### src/rtl/slave_spi.sv
// Receive end of an inter-node instruction link: deserializes one MSB-first
// frame per chip-select window and hands the word off with valid/ready.
module slave_spi #(
    parameter int WIDTH = 32
) (
    input  logic             clk,
    input  logic             rst_n,
    input  logic             sclk_in,
    input  logic             cs_n_in,
    input  logic             sdata_in,
    output logic [WIDTH-1:0] out_instr,
    output logic             out_valid,
    input  logic             out_ready,
    output logic             frame_err,
    output logic             overrun,
    output logic             busy
);

    localparam int CNT_W   = $clog2(WIDTH);
    localparam int SHIFT_W = WIDTH - 1;
    localparam logic [CNT_W-1:0] LAST_BIT = CNT_W'(WIDTH - 1);
    // Bit order is {sdata, cs_n, sclk}; idle levels are data 0, cs_n 1, sclk 0.
    localparam logic [2:0] SYNC_IDLE = 3'b010;

    typedef enum logic [1:0] {
        IDLE,
        SHIFT,
        HOLD
    } state_t;

    logic [2:0]         pin_bus;
    logic [2:0]         meta_reg;
    logic [2:0]         sync_reg;
    logic               sclk_prev_reg;
    logic               cs_prev_reg;
    logic [1:0]         flush_reg;
    logic               armed_reg;

    state_t             state_reg, state_next;
    logic [CNT_W-1:0]   cnt_reg, cnt_next;
    logic [SHIFT_W-1:0] shift_reg, shift_next;
    logic [WIDTH-1:0]   instr_reg, instr_next;
    logic               valid_reg, valid_next;
    logic               frame_err_reg, frame_err_next;
    logic               overrun_reg, overrun_next;
    logic               word_done;

    logic sclk_sync, cs_n_sync, sdata_sync;
    logic sclk_rise, cs_fall, cs_rise;

    assign pin_bus    = {sdata_in, cs_n_in, sclk_in};
    assign sclk_sync  = sync_reg[0];
    assign cs_n_sync  = sync_reg[1];
    assign sdata_sync = sync_reg[2];

    assign sclk_rise = sclk_sync & ~sclk_prev_reg;
    assign cs_fall   = cs_prev_reg & ~cs_n_sync;
    assign cs_rise   = ~cs_prev_reg & cs_n_sync;

    always_ff @(posedge clk) begin
        if (!rst_n) begin
            meta_reg      <= SYNC_IDLE;
            sync_reg      <= SYNC_IDLE;
            sclk_prev_reg <= 1'b0;
            cs_prev_reg   <= 1'b1;
        end else begin
            meta_reg      <= pin_bus;
            sync_reg      <= meta_reg;
            sclk_prev_reg <= sclk_sync;
            cs_prev_reg   <= cs_n_sync;
        end
    end

    // A frame already under way at reset release must not be picked up: the
    // receiver only arms once the flushed synchronizer shows cs_n high.
    always_ff @(posedge clk) begin
        if (!rst_n) begin
            flush_reg <= 2'd0;
            armed_reg <= 1'b0;
        end else begin
            if (flush_reg != 2'd2) begin
                flush_reg <= flush_reg + 2'd1;
            end
            if (flush_reg == 2'd2 && cs_n_sync) begin
                armed_reg <= 1'b1;
            end
        end
    end

    always_ff @(posedge clk) begin
        if (!rst_n) begin
            state_reg     <= IDLE;
            cnt_reg       <= '0;
            shift_reg     <= '0;
            instr_reg     <= '0;
            valid_reg     <= 1'b0;
            frame_err_reg <= 1'b0;
            overrun_reg   <= 1'b0;
        end else begin
            state_reg     <= state_next;
            cnt_reg       <= cnt_next;
            shift_reg     <= shift_next;
            instr_reg     <= instr_next;
            valid_reg     <= valid_next;
            frame_err_reg <= frame_err_next;
            overrun_reg   <= overrun_next;
        end
    end

    always_comb begin
        state_next     = state_reg;
        cnt_next       = cnt_reg;
        shift_next     = shift_reg;
        instr_next     = instr_reg;
        valid_next     = valid_reg;
        frame_err_next = 1'b0;
        overrun_next   = 1'b0;
        word_done      = 1'b0;

        // Chip-select edges are tested before sclk_rise so they take priority.
        case (state_reg)
            IDLE: begin
                if (cs_fall && armed_reg) begin
                    state_next = SHIFT;
                    cnt_next   = '0;
                    shift_next = '0;
                end
            end
            SHIFT: begin
                if (cs_rise) begin
                    state_next     = IDLE;
                    cnt_next       = '0;
                    shift_next     = '0;
                    frame_err_next = (cnt_reg != '0);
                end else if (sclk_rise) begin
                    if (cnt_reg == LAST_BIT) begin
                        word_done  = 1'b1;
                        cnt_next   = '0;
                        state_next = HOLD;
                    end else begin
                        shift_next = SHIFT_W'({shift_reg, sdata_sync});
                        cnt_next   = cnt_reg + CNT_W'(1);
                    end
                end
            end
            HOLD: begin
                if (cs_rise) begin
                    state_next = IDLE;
                end
            end
            default: begin
                state_next = IDLE;
            end
        endcase

        if (word_done) begin
            if (!valid_reg || out_ready) begin
                instr_next = {shift_reg, sdata_sync};
                valid_next = 1'b1;
            end else begin
                overrun_next = 1'b1;
            end
        end else if (valid_reg && out_ready) begin
            valid_next = 1'b0;
        end
    end

    assign out_instr = instr_reg;
    assign out_valid = valid_reg;
    assign frame_err = frame_err_reg;
    assign overrun   = overrun_reg;
    assign busy      = (state_reg != IDLE);

endmodule
### config.mk
export PLATFORM = asap7
export DESIGN_NAME = slave_spi
export DESIGN_NICKNAME = d
export VERILOG_FILES = /design/src/rtl/slave_spi.sv
export SDC_FILE = /design/constraint.sdc
export NUM_CORES = 1
export LEC_CHECK = 0
export BUFFER_PORTS_ARGS = -buffer_cell BUFx4_ASAP7_75t_R
export CORE_UTILIZATION = 58
export CORNER = TC
export CTS_CLUSTER_SIZE = 20
export DETAILED_ROUTE_END_ITERATION = 10
export GPL_TIMING_DRIVEN = 0
export HOLD_SLACK_MARGIN = 8.0
export PLACE_DENSITY = 0.79
export SYNTH_ARGS = -nofsm -noshare
export SYNTH_HDL_FRONTEND = slang
export SYNTH_SLANG_ARGS = --single-unit
### constraint.sdc
# times in ps, capacitances in fF
create_clock -name clk -period 350 [get_ports clk]
set_clock_uncertainty 5 [all_clocks]
set_input_delay 70 -clock clk [delete_from_list [all_inputs] [get_ports clk]]
set_output_delay 70 -clock clk [all_outputs]
set_load 0.5 [all_outputs]
# After elaboration in Yosys (flattened, before gate mapping)
# Cells that the tools add are included.
# classes
multipliers	0
mux	24
add_sub_neg	2
order_cmp	0
bitwise	6
n_eq_ne	11
shifts	0
reduce_logical	17
div_mod_pow	0
# ops
cell	count
$mux 31	4
$pmux 31 s2	1
$mux 5	4
$mux 2	5
$pmux 5 s2	1
$ne 3x3->1 const B	3
$mux 1	8
$reduce_and 4->1	2
$ne 2x2->1 const B	3
$pmux 2 s3	1
$reduce_and 2->1	3
$reduce_and 3->1	2
$reduce_bool 2->1	3
$add 5x1->5 const B	1
$eq 5x5->1 const B	1
$reduce_bool 5->1	1
$eq 2x2->1 const B	2
$and 1x1->1	3
$logic_and 1x1->1	3
$not 1->1	3
$add 2x1->2 const B	1
$eq 2x1->1 const B	1
$logic_not 2->1	1
$ne 2x1->1 const B	1
2 further kinds	2
# word_totals
romBits	0
ramBits	0
latch_bits	0
n_memories	0
register_bits	84

# Depth between registers and ports, before layout
# Gate-level depths: netlist of the first run.
# logic_depth
depth_word	7
mapped_depth	6

# Worst setup path after synthesis of the first run
# No wires, ideal clock.
# synth_path
kind	reg2reg
start	register cnt_reg[1]
end	register shift_reg[22]
setup_time_ps	20.3
stages_incl_launch_ff	7
t_arrival_ps	238.9
path_slack_ps	85.7
path_cell_list	DFFHQNx1 > OR5x1 > BUFx6f > AND3x1 > OAI22x1 > BUFx6f > AO32x2
# synth_between
elab_chain_len	3
# synth_lines
element	line	text
start, declared	40	logic [CNT_W-1:0] cnt_reg, cnt_next;
start signal, assigned	101	cnt_reg <= cnt_next;
$eq 5x5->1	136	if (cnt_reg == LAST_BIT) begin
$ne 3x3->1 (no line)	-	
$reduce_and 4->1 (no line)	-	
end signal, assigned	102	shift_reg <= shift_next;
end, declared	41	logic [SHIFT_W-1:0] shift_reg, shift_next;
# No other way between the ends.
# A chain may end at the register's enable or synchronous reset.

# Worst setup path in the final report of the first run
# layout_path
start	register cnt_reg[1]
end	register shift_reg[20]
# Same word-level chain as after synthesis.

==> results of run 1 <==
cell usage after synthesis:
master    instances
AO211x2           1
AO21x1            2
OA221x2           1
AO32x2           30
DFFHQNx1         84
AND4x2            1
INVx1            84
NOR3x1            1
OA21x2            6
INVx3             1
AO33x2            1
XOR2x2            1
BUFx6f           10
NAND2x1           5
OAI22x1           4
AND4x1            4
AND2x2           23
NOR2x1            4
OA211x2          35
OR5x1            33
BUFx2            25
AND3x1           10
OR2x2             1
AO221x1           1
AND5x1            3
AO32x1            1
OR4x1             1
final timing paths:
| check | to | slack, ps | depth (start not counted) |
|---|---|---|---|
| max | shift_reg[20] | 68 | 6 |
| min | meta_reg[2] | 21 | 2 |
| max reg2reg | shift_reg[20] | 68 | 6 |
| min reg2reg | sync_reg[1] | 41 | 1 |
power breakdown:
part	switching (uW)	internal, uW	total, uW
logic	12.9	9.67	22.6
clock network	89.0	72.6	162
registers	2.24	285	288
per-layer routing:
layer	share of wire (%)	vias up	global-route usage (%)
M7	0	-	0
M6	0	0	0
M5	3.8	0	3.00
M4	6.7	40	2.18
M3	51	169	18.3
M2	38	1852	18.3
M1	-	1425	-
final cells by class:
class,instances,area [um^2],share of cell area [%]
clock buffers,15,1.55,2.65
inverters,85,3.75,6.43
repair buffers,40,4.08,7.00
plain buffers,35,3.28,5.63
flip-flops and latches,84,24.5,42.0
well taps,68,1.98,3.40
multi-input cells,169,19.2,32.9
logic make-up after synthesis:
family,share of synthesized area [%]
AO/OA/AOI/OAI,20.2
XOR/XNOR,0.316
flip-flops,48.3
AND/OR/NAND/NOR,17.3
buffers and inverters,13.9
layout by cell type (no fill, tap or decap), types with 5 or more instances in the layout:
master | Yosys | final
INVx1 | 84 | 84
OA21x2 | 6 | 6
OA211x2 | 35 | 35
AO32x2 | 30 | 30
NAND2x1 | 5 | 5
OR5x1 | 33 | 33
BUFx6f | 10 | 10
BUFx4 | 0 | 40
BUFx2 | 25 | 37
AND2x2 | 23 | 23
DFFHQNx1 | 84 | 84
AND3x1 | 10 | 10
worst max-delay path, delay by kind of cell (launching register included):
family	cells	cell delay, ps
AND/OR/NAND/NOR	2	76
flip-flops	1	73
AO/OA/AOI/OAI	2	58
buffers and inverters	2	55
through the flow:
| step | util [%] | std cells | hold WS, ps |
|---|---|---|---|
| 2_1_floorplan | - | 373 | 40.7 |
| 5_1_grt | 68.4 | 496 | 15.4 |
| 3_3_place_gp | 66.6 | 481 | 42.5 |
| 6_report | 68.4 | 496 | 20.6 |
| 3_5_place_dp | 66.6 | 481 | 41.7 |
| 4_1_cts | 68.4 | 496 | 20.0 |
==> impl_metrics.toml, run 1 <==
[floorplan]
rows = 34
design.core.area_um2 = 85.3
start_util_pct = 59.5
pin_count = 42
chipWidth_um = 11.3
dieHeight_um = 11.3
dieArea_um2 = 129

[synthesis]
ys_ff_latch = 84
yosysWarningCount = 1
synth.avg_cell_area_um2 = 0.136
postSynthCellCount = 373
yosys.area.top_type_share_pct = 48.3
synth_nets = 379
synth_area_leaders = "DFFHQNx1 (48%), OA211x2 (8.1%), AO32x2 (7.8%)"
yosys.area.top_type = "DFFHQNx1"
syn_area_um2 = 50.7
ys_types = 27
ys_seq_area_share_pct = 48.3

[timing]
finalCritPeriodShare_pct = 80.7
tns_ps = 0
slew_headroom_pct = 82.7
fmax_mhz = 3540
fin_crit_ps = 282
rsz0062_at_grt = "no"
worstMarginPinSlew_ps = 55.3
setup_ws_ps = 67.6
setup_viol_count_final = 0
slew_viol_final = 0
finalHoldViolCount = 0

[detailed_routing]
wl_m3_um = 439
drc_errors = 0
ant_nets = 0
drt-m2-wl_um = 331
viasPerCell = 7.03
postRouteWirelength_um = 863
drt-wirelength-per-cell_um = 1.74
wl_m4_um = 58
drt_iter0_markers = 64
drt_first_pass_iters = 3
num_vias = 3486

[cells_and_area]
area_delta_synth_final_pct = 15.0
largest_reg_flops = 32
diodes = 0
num-fill-cells = 450
post-route-cell-area_um2 = 58.3
fin_nets = 430
drive_gt1_share_pct = 44.6

[critical_path]
worstSetupStartpointType = "register"
critical_path.cell_chain = "OR5x1 > BUFx6f > AND3x1 > OAI22x1 > BUFx6f > AO32x2"
cp.arrival_ps = 329
cp_common_cell = "BUFx6f"
timing.rr.start = "cnt_reg[1]"
max_stage_delay_ps = 73
crit_type = "reg2reg"
required_ps = 396
end_kind = "register"
cp_max_fo = 10
slowest_stage = "DFFHQNx1"
crit_start = "cnt_reg[1]"

[placement]
placed_area_um2 = 56.8
dp_hpwl_um = 642
io_buffer_count = 40
gp_congestion = 0.573
pre_cts_ws_ps = 71.8

[clock_network]
cts_hold_buf = 0
cts_tree = "done"
post-cts-setup-buffers = 0
cts_max_path_buffers = 2
insertion_delay_ps = 64
clk_pin_slew_worst_paths_ps = 37
cts-htree-levels = 3
clock-sinks = 84
ctsResizeCount = 0
root_buffer = "BUFx2"
numCtsBuffers = 9

[grt]
grt.overflow.total = 0
grt_util_all_layers_pct = 8.61
grt_pass1_vias = 3230
grt_pass1_wl_um = 1400
grt_max_degree = 13

[power]
vdd_drop_max_mv = 3.05
power_leakage_uw = 0.0611
powerDensity_nw_per_um2 = 8090
finalPower_uw = 472

[job]
drv_cap = 0

[min_path]
holdCritStartpoint = "sdata_in"
hold_class = "in2reg"

[outcome]
status = "finished clean"
Power figures use the tool's default switching activity.
==> run 2: changes to the inputs <==
==> constraint.sdc (replaced) <==
# times in ps, capacitances in fF
create_clock -name clk -period 296 [get_ports clk]
set_clock_uncertainty 5 [all_clocks]
set_input_delay 59.2 -clock clk [delete_from_list [all_inputs] [get_ports clk]]
set_output_delay 59.2 -clock clk [all_outputs]
set_load 0.5 [all_outputs]
==> run 2 against run 1 <==
  * Total power rose by 18%
  * Wire length increased by 0.46%
  * Non-clock buffer count up 2
  * Global-route usage unchanged
  * Via count up 1.0%
  * Utilization up 0.17 points
  * Largest power group unchanged
==> impl_metrics.toml, run 2 (synthesis results as in run 1) <==
[power]
vdd_drop_max_mv = 3.61
finalPower_uw = 559
powerDensity_nw_per_um2 = 9560
power_leakage_uw = 0.0613

[detailed_routing]
wl_m3_um = 439
drt_iter0_markers = 56
drt_first_pass_iters = 3
num_vias = 3522
postRouteWirelength_um = 867
wl_m4_um = 64
ant_nets = 0
viasPerCell = 7.07
drt-wirelength-per-cell_um = 1.74
drc_errors = 0
drt-m2-wl_um = 330

[timing]
rsz0062_at_grt = "no"
fin_crit_ps = 282
slew_viol_final = 0
finalCritPeriodShare_pct = 95.4
setup_viol_count_final = 0
fmax_mhz = 3540
finalHoldViolCount = 0
tns_ps = 0
slew_headroom_pct = 82.7
worstMarginPinSlew_ps = 55.2
setup_ws_ps = 13.5

[clock_network]
root_buffer = "BUFx2"
numCtsBuffers = 9
cts_tree = "done"
clk_pin_slew_worst_paths_ps = 36
clock-sinks = 84
cts_max_path_buffers = 2
insertion_delay_ps = 65
ctsResizeCount = 0
cts-htree-levels = 3
post-cts-setup-buffers = 0

[cells_and_area]
fin_nets = 432
finalNonFillerCells = 498
most-common-layout-cells = "INVx1 (84), DFFHQNx1 (84), BUFx4 (40)"
drive_gt1_share_pct = 44.9
largest_reg_flops = 32
area_delta_synth_final_pct = 15.3
diodes = 0
fin_util_pct = 68.6

[critical_path]
cp_num_buf_inv = 3
cp_max_fo = 10
critical_path.cell_chain = "OR5x1 > BUFx6f > INVx3 > AND4x2 > BUFx6f > OA211x2"
max_stage_delay_ps = 73
required_ps = 343
worstRegToRegCells = 6
cp.arrival_ps = 330
crit_family = "simple AND/OR/NAND/NOR gates"
r2r_slack_ps = 14
slowest_stage = "DFFHQNx1"
end_kind = "register"
timing.rr.start = "cnt_reg[1]"
worstSetupStartpointType = "register"
crit_type = "reg2reg"
crit_start = "cnt_reg[1]"
cp_common_cell = "BUFx6f"
regToRegEndpoint = "out_instr[20]"

[grt]
grt_pass1_wl_um = 1400
grt_max_degree = 13
grt.overflow.total = 0
grt_util_all_layers_pct = 8.61
grt_pass1_vias = 3230

[floorplan]
rows = 34
chipWidth_um = 11.3
design.core.area_um2 = 85.3
start_util_pct = 59.5
dieArea_um2 = 129
dieHeight_um = 11.3
pin_count = 42

[min_path]
hold_class = "in2reg"
holdCritStartpoint = "cs_n_in"
worstHoldEndpoint = "meta_reg[1]"
holdPathStages = 2

[placement]
gp_congestion = 0.573
io_buffer_count = 40
pre_cts_ws_ps = 17.8
dpl.cell_count = 481
dp_hpwl_um = 642

[job]
drv_cap = 0

[outcome]
status = "finished clean"
==> run 2: changes by cell type in the layout (fill, tap and decap cells not counted) <==
cell	change
BUFx2	+2
==> run 2: cell type report <==
| type | instances | area (um^2) |
|---|---|---|
| repair buffers | 42 | 4.23 |
| plain buffers | 35 | 3.28 |
| multi-input cells | 169 | 19.2 |
| well taps | 68 | 1.98 |
| fillers | 449 | 26.8 |
| flip-flops and latches | 84 | 24.5 |
| inverters | 85 | 3.75 |
| clock buffers | 15 | 1.55 |
==> run 2: power breakdown <==
part	switching [uW]	internal [uW]	total (uW)
clock network	105	85.9	191
logic	15.4	11.8	27.2
registers	2.65	337	340
total	123	435	559
==> run 2: timing repair <==
item	CTS	global route
setup endpoints to repair	0	0
hold buffers	0	2
hold endpoints to repair	0	2
==> run 2: through the flow <==
stage	hold WS, ps	instance area, um^2
6_report	15.3	58.5
5_1_grt	10.8	58.5
3_5_place_dp	41.7	56.8
3_3_place_gp	42.5	56.8
4_1_cts	9.17	58.3
2_1_floorplan	40.7	50.7
==> run 2: worst max path at each step <==
stage,end,cells past startpoint
final,out_instr[20],6
after global routing,shift_reg[16],6
after CTS,out_instr[21],6
after detailed placement,out_instr[21],6
after global placement,out_instr[4],6
after floorplan,shift_reg[22],6
==> run 2: per-layer routing <==
metal | up-vias | GRT usage, % | share of wire, %
M1 | 1429 | - | -
M2 | 1874 | 18.3 | 38
M3 | 180 | 18.3 | 51
M4 | 39 | 2.18 | 7.4
M5 | 0 | 3.00 | 3.7
M6 | 0 | 0 | 0
M7 | - | 0 | 0
==> run 3: changes to the inputs <==
--- a/config.mk
+++ b/config.mk
@@ -5,8 +5,9 @@
 export SDC_FILE = /design/constraint.sdc
 export NUM_CORES = 1
 export LEC_CHECK = 0
+export ABC_AREA = 1
 export BUFFER_PORTS_ARGS = -buffer_cell BUFx4_ASAP7_75t_R
-export CORE_UTILIZATION = 58
+export CORE_UTILIZATION = 60
 export CORNER = TC
 export CTS_CLUSTER_SIZE = 20
 export DETAILED_ROUTE_END_ITERATION = 10
==> run 3 against run 2 <==
  * Critical path depth rose by 2
  * Non-clock buffer count is 8 higher
  * Global-route usage decreased by 0.10 points
==> impl_metrics.toml, run 3 <==
[outcome]
status = "finished clean"

[synthesis]
synth.avg_cell_area_um2 = 0.139
yosys.area.top_type_share_pct = 39.2
synth_area_leaders = "DFFHQNx1 (39%), NAND3x1 (17%), AOI21x1 (13%)"
postSynthCellCount = 449
ys_seq_area_share_pct = 39.2
synth.most_common_cell = "DFFHQNx1"
ys_types = 24
async_reset_ff_share_pct = 0
ys_ff_latch = 84
syn_area_um2 = 62.5
synth_nets = 455
yosysWarningCount = 1
ys.flop_type = "DFFHQNx1"
yosys.area.top_type = "DFFHQNx1"
synth_commonest_cells = "DFFHQNx1 (84), INVx1 (78), AOI21x1 (70)"

[power]
power_leakage_uw = 0.0660
finalPower_uw = 584
vdd_drop_max_mv = 3.27
powerDensity_nw_per_um2 = 8170

[placement]
dpl.cell_count = 563
placed_area_um2 = 68.7
gp_congestion = 0.525
io_buffer_count = 40
dp_hpwl_um = 720

[detailed_routing]
wl_m4_um = 57
viasPerCell = 6.56
drc_errors = 0
drt-wirelength-per-cell_um = 1.66
num_vias = 3861
postRouteWirelength_um = 975
ant_nets = 0
drt-m2-wl_um = 381
wl_m3_um = 501
drt_first_pass_iters = 3
drt_iter0_markers = 70

[cells_and_area]
area_delta_synth_final_pct = 14.4
fin_util_pct = 70.5
final_common_cell = "DFFHQNx1"
num-fill-cells = 527
drive_gt1_share_pct = 23.1
largest_reg_flops = 32
diodes = 0
post-route-cell-area_um2 = 71.5
finalNonFillerCells = 589
most-common-layout-cells = "DFFHQNx1 (84), INVx1 (78), AOI21x1 (70)"
fin_nets = 516

[grt]
grt_pass1_vias = 3722
grt.overflow.total = 0
grt_pass1_wl_um = 1670
grt_util_all_layers_pct = 8.50
grt_max_degree = 14

[critical_path]
critical_path.cell_chain = "INVx1 > NOR2x1 > NOR2x2 > INVx3 > NOR3x2 > BUFx3 > NAND3x1 > AOI21x1"
worstSetupStartpointType = "register"
r2r_slack_ps = 14
cp.arrival_ps = 329
worstRegToRegCells = 8
cp_max_fo = 10
required_ps = 342
end_kind = "register"
crit_start = "cs_prev_reg"
timing.rr.start = "cs_prev_reg"
endpoint = "out_instr[3]"
slowest_stage = "DFFHQNx1"
max_stage_delay_ps = 62
crit_type = "reg2reg"
regToRegEndpoint = "out_instr[3]"

[clock_network]
root_buffer = "BUFx2"
clk_pin_slew_worst_paths_ps = 37
cts-htree-levels = 3
numCtsBuffers = 9
cts_tree = "done"
insertion_delay_ps = 67
cts_max_path_buffers = 2
clock-sinks = 84

[timing]
slew_viol_final = 0
worstMarginPinSlew_ps = 84.8
slew_headroom_pct = 73.5
rsz0062_at_grt = "no"
fmax_mhz = 3540
finalHoldViolCount = 0
tns_ps = 0
setup_viol_count_final = 0
fin_crit_ps = 282
finalCritPeriodShare_pct = 95.4

[floorplan]
design.core.area_um2 = 101
chipWidth_um = 12.2
dieHeight_um = 12.2
pin_count = 42
start_util_pct = 61.6
dieArea_um2 = 149
rows = 37

[min_path]
hold_class = "in2reg"

[job]
drv_cap = 0
## run 3: worst min path at each step
| stage | from | to | depth (start not counted) |
|---|---|---|---|
| 2_1_floorplan | meta_reg[1] | sync_reg[1] | 1 |
| 3_3_place_gp | meta_reg[1] | sync_reg[1] | 1 |
| 3_5_place_dp | meta_reg[1] | sync_reg[1] | 1 |
| 4_1_cts | cs_n_in | meta_reg[1] | 2 |
| 5_1_grt | rst_n | cs_prev_reg | 3 |
| 6_report | rst_n | cs_prev_reg | 3 |
## run 3: repair_timing
item                                    CTS  global route
setup buffers                             2             4
gates resized for setup                   0             3
pin swaps                                 0             2
endpoints found under the setup margin   27            60
hold endpoints to repair                  4             1
hold buffers                              3             1
## run 3: cell type report
class / count / area [um^2] / share of cell area [%]
multi-input cells: 251 / 31.6 / 44.2
flip-flops and latches: 84 / 24.5 / 34.3
repair buffers: 50 / 4.90 / 6.85
inverters: 79 / 3.48 / 4.87
plain buffers: 35 / 3.08 / 4.30
well taps: 74 / 2.16 / 3.02
clock buffers: 15 / 1.71 / 2.39
clock inverters: 1 / 0.0729 / 0.102
## run 3: per-stage QoR
stage	worst slack (ps)	hold slack, ps
global route	0.986	15.8
finish	13.7	21.7
floorplan	24.9	40.7
CTS	2.40	10.3
global placement	5.95	41.0
detailed placement	4.34	42.5
## run 3: worst max-delay path, delay by kind of cell, from the launching register on
kind                   cells  cell delay, ps
AND/OR/NAND/NOR            4             103
flip-flops                 1              62
AO/OA/AOI/OAI              1              14
buffers and inverters      3              82
## run 3: routing by layer
metal  part of all wire, %  GRT usage, %
M7                       0             0
M6                       0             0
M5                     3.5          3.32
M4                     5.8          1.87
M3                      51          17.9
M2                      39          18.3
## run 3: kinds of logic after synthesis
kind of cell    share of synthesized area [%]
xor+xnor                                0.257
flops                                    39.2
buf+inv                                  10.4
simple gates                             23.4
compound gates                           26.7
## run 3: power by group
part / total, uW / internal, uW / switching [uW] / leakage, uW
sequential: 339 / 336 / 2.52 / 0.0184
clock: 214 / 100 / 114 / 0.00219
combinational: 31.6 / 10.1 / 21.4 / 0.0454
total: 584 / 447 / 138 / 0.0660
